### src/rtl/input_selector.sv
// rtl/input_selector.sv - bit-addressable input port with per-pin synchronisers, sticky edge flags and irq
module input_selector #(
    parameter int SYNC_STAGES = 2,
    parameter int EDGE_MODE   = 0
) (
    input  logic       clk,
    input  logic       rst,
    input  logic [7:0] pins,
    input  logic       CE,
    input  logic       read,
    input  logic       clearEdge,
    input  logic [2:0] addr,
    output logic       data,
    output logic       dataValid,
    output logic [7:0] edgeFlags,
    output logic       irq
);

    localparam logic [2:0] ARM_MAX = 3'(SYNC_STAGES + 1);

    logic [7:0] sync_q [SYNC_STAGES];
    logic [7:0] sync_out;
    logic [7:0] prev;
    logic [7:0] detect;
    logic [7:0] next_flags;
    logic [2:0] arm_cnt;
    logic       armed;

    assign sync_out = sync_q[SYNC_STAGES-1];
    assign armed    = (arm_cnt == ARM_MAX);

    // Clear is applied first so a coincident detect on the same bit wins.
    always_comb begin
        if (EDGE_MODE == 0) begin
            detect = sync_out & ~prev;
        end else if (EDGE_MODE == 1) begin
            detect = ~sync_out & prev;
        end else begin
            detect = sync_out ^ prev;
        end
        next_flags = edgeFlags;
        if (CE && clearEdge) begin
            next_flags[addr] = 1'b0;
        end
        if (armed) begin
            next_flags = next_flags | detect;
        end
    end

    always_ff @(posedge clk) begin
        if (rst) begin
            for (int i = 0; i < SYNC_STAGES; i++) begin
                sync_q[i] <= 8'h00;
            end
            prev      <= 8'h00;
            arm_cnt   <= 3'd0;
            edgeFlags <= 8'h00;
            irq       <= 1'b0;
            data      <= 1'b0;
            dataValid <= 1'b0;
        end else begin
            sync_q[0] <= pins;
            for (int i = 1; i < SYNC_STAGES; i++) begin
                sync_q[i] <= sync_q[i-1];
            end
            prev <= sync_out;
            // Masks detection until the synchronisers hold post-reset pin levels.
            if (!armed) begin
                arm_cnt <= arm_cnt + 3'd1;
            end
            edgeFlags <= next_flags;
            irq       <= |next_flags;
            dataValid <= CE && read;
            if (CE && read) begin
                data <= sync_out[addr];
            end
        end
    end

endmodule
### config.mk
export PLATFORM = asap7
export DESIGN_NAME = input_selector
export DESIGN_NICKNAME = d
export VERILOG_FILES = /design/src/rtl/input_selector.sv
export SDC_FILE = /design/constraint.sdc
export NUM_CORES = 1
export LEC_CHECK = 0
export BUFFER_PORTS_ARGS = -buffer_cell BUFx2_ASAP7_75t_R
export CAP_MARGIN = 20
export CORE_ASPECT_RATIO = 0.6
export CORE_MARGIN = 1.2
export CORE_UTILIZATION = 45
export CORNER = BC
export CTS_CLUSTER_SIZE = 40
export DETAILED_ROUTE_END_ITERATION = 7
export PLACE_DENSITY = 0.73
export SLEW_MARGIN = 25
export SYNTH_ARGS = -nofsm -noshare
export SYNTH_HDL_FRONTEND = slang
export SYNTH_SLANG_ARGS = --single-unit
### constraint.sdc
# times in ps, capacitances in fF
create_clock -name clk -period 210 [get_ports clk]
set_clock_uncertainty 15 [all_clocks]
set_input_delay 0 -clock clk [delete_from_list [all_inputs] [get_ports clk]]
set_output_delay 0 -clock clk [all_outputs]
set_load 1 [all_outputs]
==> impl_metrics.csv <==
group,metric,value,unit
power_and_ir_drop,finalPower,587,uW
finish,design_area,28.2,um^2
job,drv_cap,0,
sta,slew_violations,0,
place,port_buffers,26,
route,vias,1491,
floorplanning,ioPinCount,27,
synthesis,synth_seq_cells,38,
route,postRouteAntennaNets,0,
clock_network,holdBufCountCts,46,
grt,grt_pass1_wl,625,um
clock_network,cts_tree,"done",
synthesis,yosys_warnings,1,
floorplanning,start_util,0.468,
sta,timing.final.ws_setup,43.3,ps
finish,fillers,213,
place,hpwl,264,um
route,firstDrtPassIters,2,
place,gp_congestion,0.565,
sta,tightest_slew,88.5,ps
clock_network,cts-buffers-inserted,5,
sta,setup_viol,0,
synthesis,synth_seq_area_share,0.527,
clock_network,clock_path_buffers,2,
finish,drive_gt1_frac,0.472,
place,dp_worst_setup_slack,47.3,ps
clock_network,cts_sinks,38,
critical_path,critical_path_arrival,183,ps
route,drtIter0Drc,28,
floorplanning,die_x,11.2,um
critical_path,critical_path_class,"flop to flop",
grt,track_usage,0.0589,
sta,rsz0062_at_grt,"no",
finish,area_delta_synth_final,34.4,%
critical_path,start_kind,"flop",
critical_path,critPathMaxFanout,4,
place,place_area,23.7,um^2
sta,period_minus_slack,167,ps
power_and_ir_drop,ir_drop,6.35,mV
critical_path,critPathCaptureType,"flop",
clock_network,cts_resized,0,
sta,tns,0,ps
synthesis,syn_avg_cell_area,0.136,um^2
route,drc,0,
clock_network,htreeDepth,2,
route,routed_via_density,5.54,
floorplanning,rows,19,
sta,fmax,6000,MHz
grt,grt_max_degree,21,
finish,layoutNonFillerInstCount,269,
finish,finalNetCount,246,
clock_network,cts-root-buf,"BUFx2",
grt,grt_pass1_vias,1525,
critical_path,required,227,ps
power_and_ir_drop,power_per_cell_area,20800,mW/mm^2
sta,relSlewSlack,0.724,
hold_path,hold_path_class,"input pin to flop",
sta,fin_crit_sh,0.794,
status,outcome,"completed",
synthesis,syn_area,21.0,um^2
finish,seq_area,11.1,um^2
clock_network,clk-insertion-delay-late,39,ps
grt,grt_overflow,0,
floorplanning,core,44.9,um^2
route,wl,379,um
clock_network,cts.repair_timing.setup_buffer_count,0,
finish,n_antenna_cell,0,
clock_network,path_clk_slew,27,ps
floorplanning,dieArea,86.3,um^2
synthesis,netlist_instances,154,
sta,hold_viol,0,
power_and_ir_drop,power_leakage,16.9,nW
place,placedCellCount,215,
synthesis,syn_nets,170,
finish,multi_input_area,8.31,um^2
floorplanning,die_y,7.69,um
synthesis,synth_cell_types,21,
route,routedWlPerCell,1.41,um
logic make-up after synthesis:
| logic type | Yosys count | share of synthesized area |
|---|---|---|
| AND/OR/NAND/NOR | 53 | 0.223 |
| buffers and inverters | 32 | 0.0770 |
| flip-flops | 38 | 0.527 |
| AO/OA/AOI/OAI | 31 | 0.172 |
state kept, by name, summed over array words and instances, names as in the netlist:
register / cells
edgeFlags: 8
sync_q: 16
arm_cnt: 3
irq: 1
dataValid: 1
prev: 8
data: 1
Yosys cell counts, drive strengths merged:
master | number | area [um^2]
AND2 | 10 | 0.875
OA21 | 9 | 0.919
OA31 | 1 | 0.219
AOI21 | 10 | 1.17
OA211 | 4 | 0.467
AND3 | 12 | 1.08
DFFHQN | 38 | 11.1
NOR2 | 18 | 1.57
OR3 | 4 | 0.350
OAI22 | 1 | 0.146
NAND2 | 7 | 0.612
BUF | 4 | 0.365
AO21 | 3 | 0.262
AO221 | 2 | 0.306
AO22 | 1 | 0.131
INV | 28 | 1.25
OR4 | 2 | 0.204
path summary, 6_finish.rpt:
kind,startpoint,to,slack (ps),cells past startpoint
worst max-delay path,sync_q[0][15],data,43,6
worst min-delay path,pins[7],sync_q[0][7],2,6
worst max register to register,sync_q[0][15],data,43,6
worst min register to register,sync_q[0][5],sync_q[0][13],19,1
layout make-up:
| cell class | instances | area share |
|---|---|---|
| sequential | 38 | 0.392 |
| multi-input combinational | 84 | 0.294 |
| timing repair buffer | 73 | 0.189 |
| inverter | 28 | 0.0444 |
| clock buffer | 8 | 0.0408 |
| tap | 38 | 0.0392 |
metal layers:
| layer | share of wire | vias up | track usage | wire, um |
|---|---|---|---|---|
| M5 | 0.032 | 0 | 0.0224 | 12 |
| M3 | 0.49 | 69 | 0.126 | 185 |
| M6 | 0 | 0 | 0 | 0 |
| M1 | - | 643 | - | - |
| M4 | 0.092 | 15 | 0.0288 | 35 |
| M2 | 0.39 | 764 | 0.110 | 146 |
| M7 | 0 | - | 0 | 0 |
placed cells by master (no fill, tap or decap):
| cell type | count |
|---|---|
| NAND2x1 | 7 |
| BUFx3 | 1 |
| AO221x2 | 1 |
| NOR2x1 | 18 |
| OR4x1 | 2 |
| BUFx4f | 1 |
| AO221x1 | 1 |
| OA31x2 | 1 |
| BUFx24 | 1 |
| OA211x2 | 4 |
| BUFx12 | 1 |
| OAI22x1 | 1 |
| AO22x1 | 1 |
| AND3x1 | 10 |
| AO21x1 | 3 |
| OR3x1 | 4 |
| DFFHQNx1 | 38 |
| BUFx2 | 77 |
| AND2x2 | 10 |
| AND3x2 | 2 |
| INVx1 | 27 |
| AOI21x1 | 10 |
| INVx3 | 1 |
| OA21x2 | 9 |
worst max-delay path, cell delays in order, from the launching register on:
cell	delay [ps]
DFFHQNx1	53
NAND2x1	15
OA211x2	21
OR3x1	12
AO21x1	13
AND3x1	17
BUFx2	13
per-stage QoR:
stage	utilization	hold WS (ps)
after CTS	0.629	0.703
after global placement	0.529	-1.23
after floorplan	-	-12.8
after detailed placement	0.529	-1.12
final	0.629	2.04
after global routing	0.629	0.211
where the power goes:
group / switching [mW] / internal (mW) / total [mW]
logic: 0.0290 / 0.0375 / 0.0665
registers: 0.00687 / 0.281 / 0.288
clock network: 0.0945 / 0.139 / 0.233
total: 0.130 / 0.457 / 0.587
Note: power is estimated with default switching activity, not from simulation.
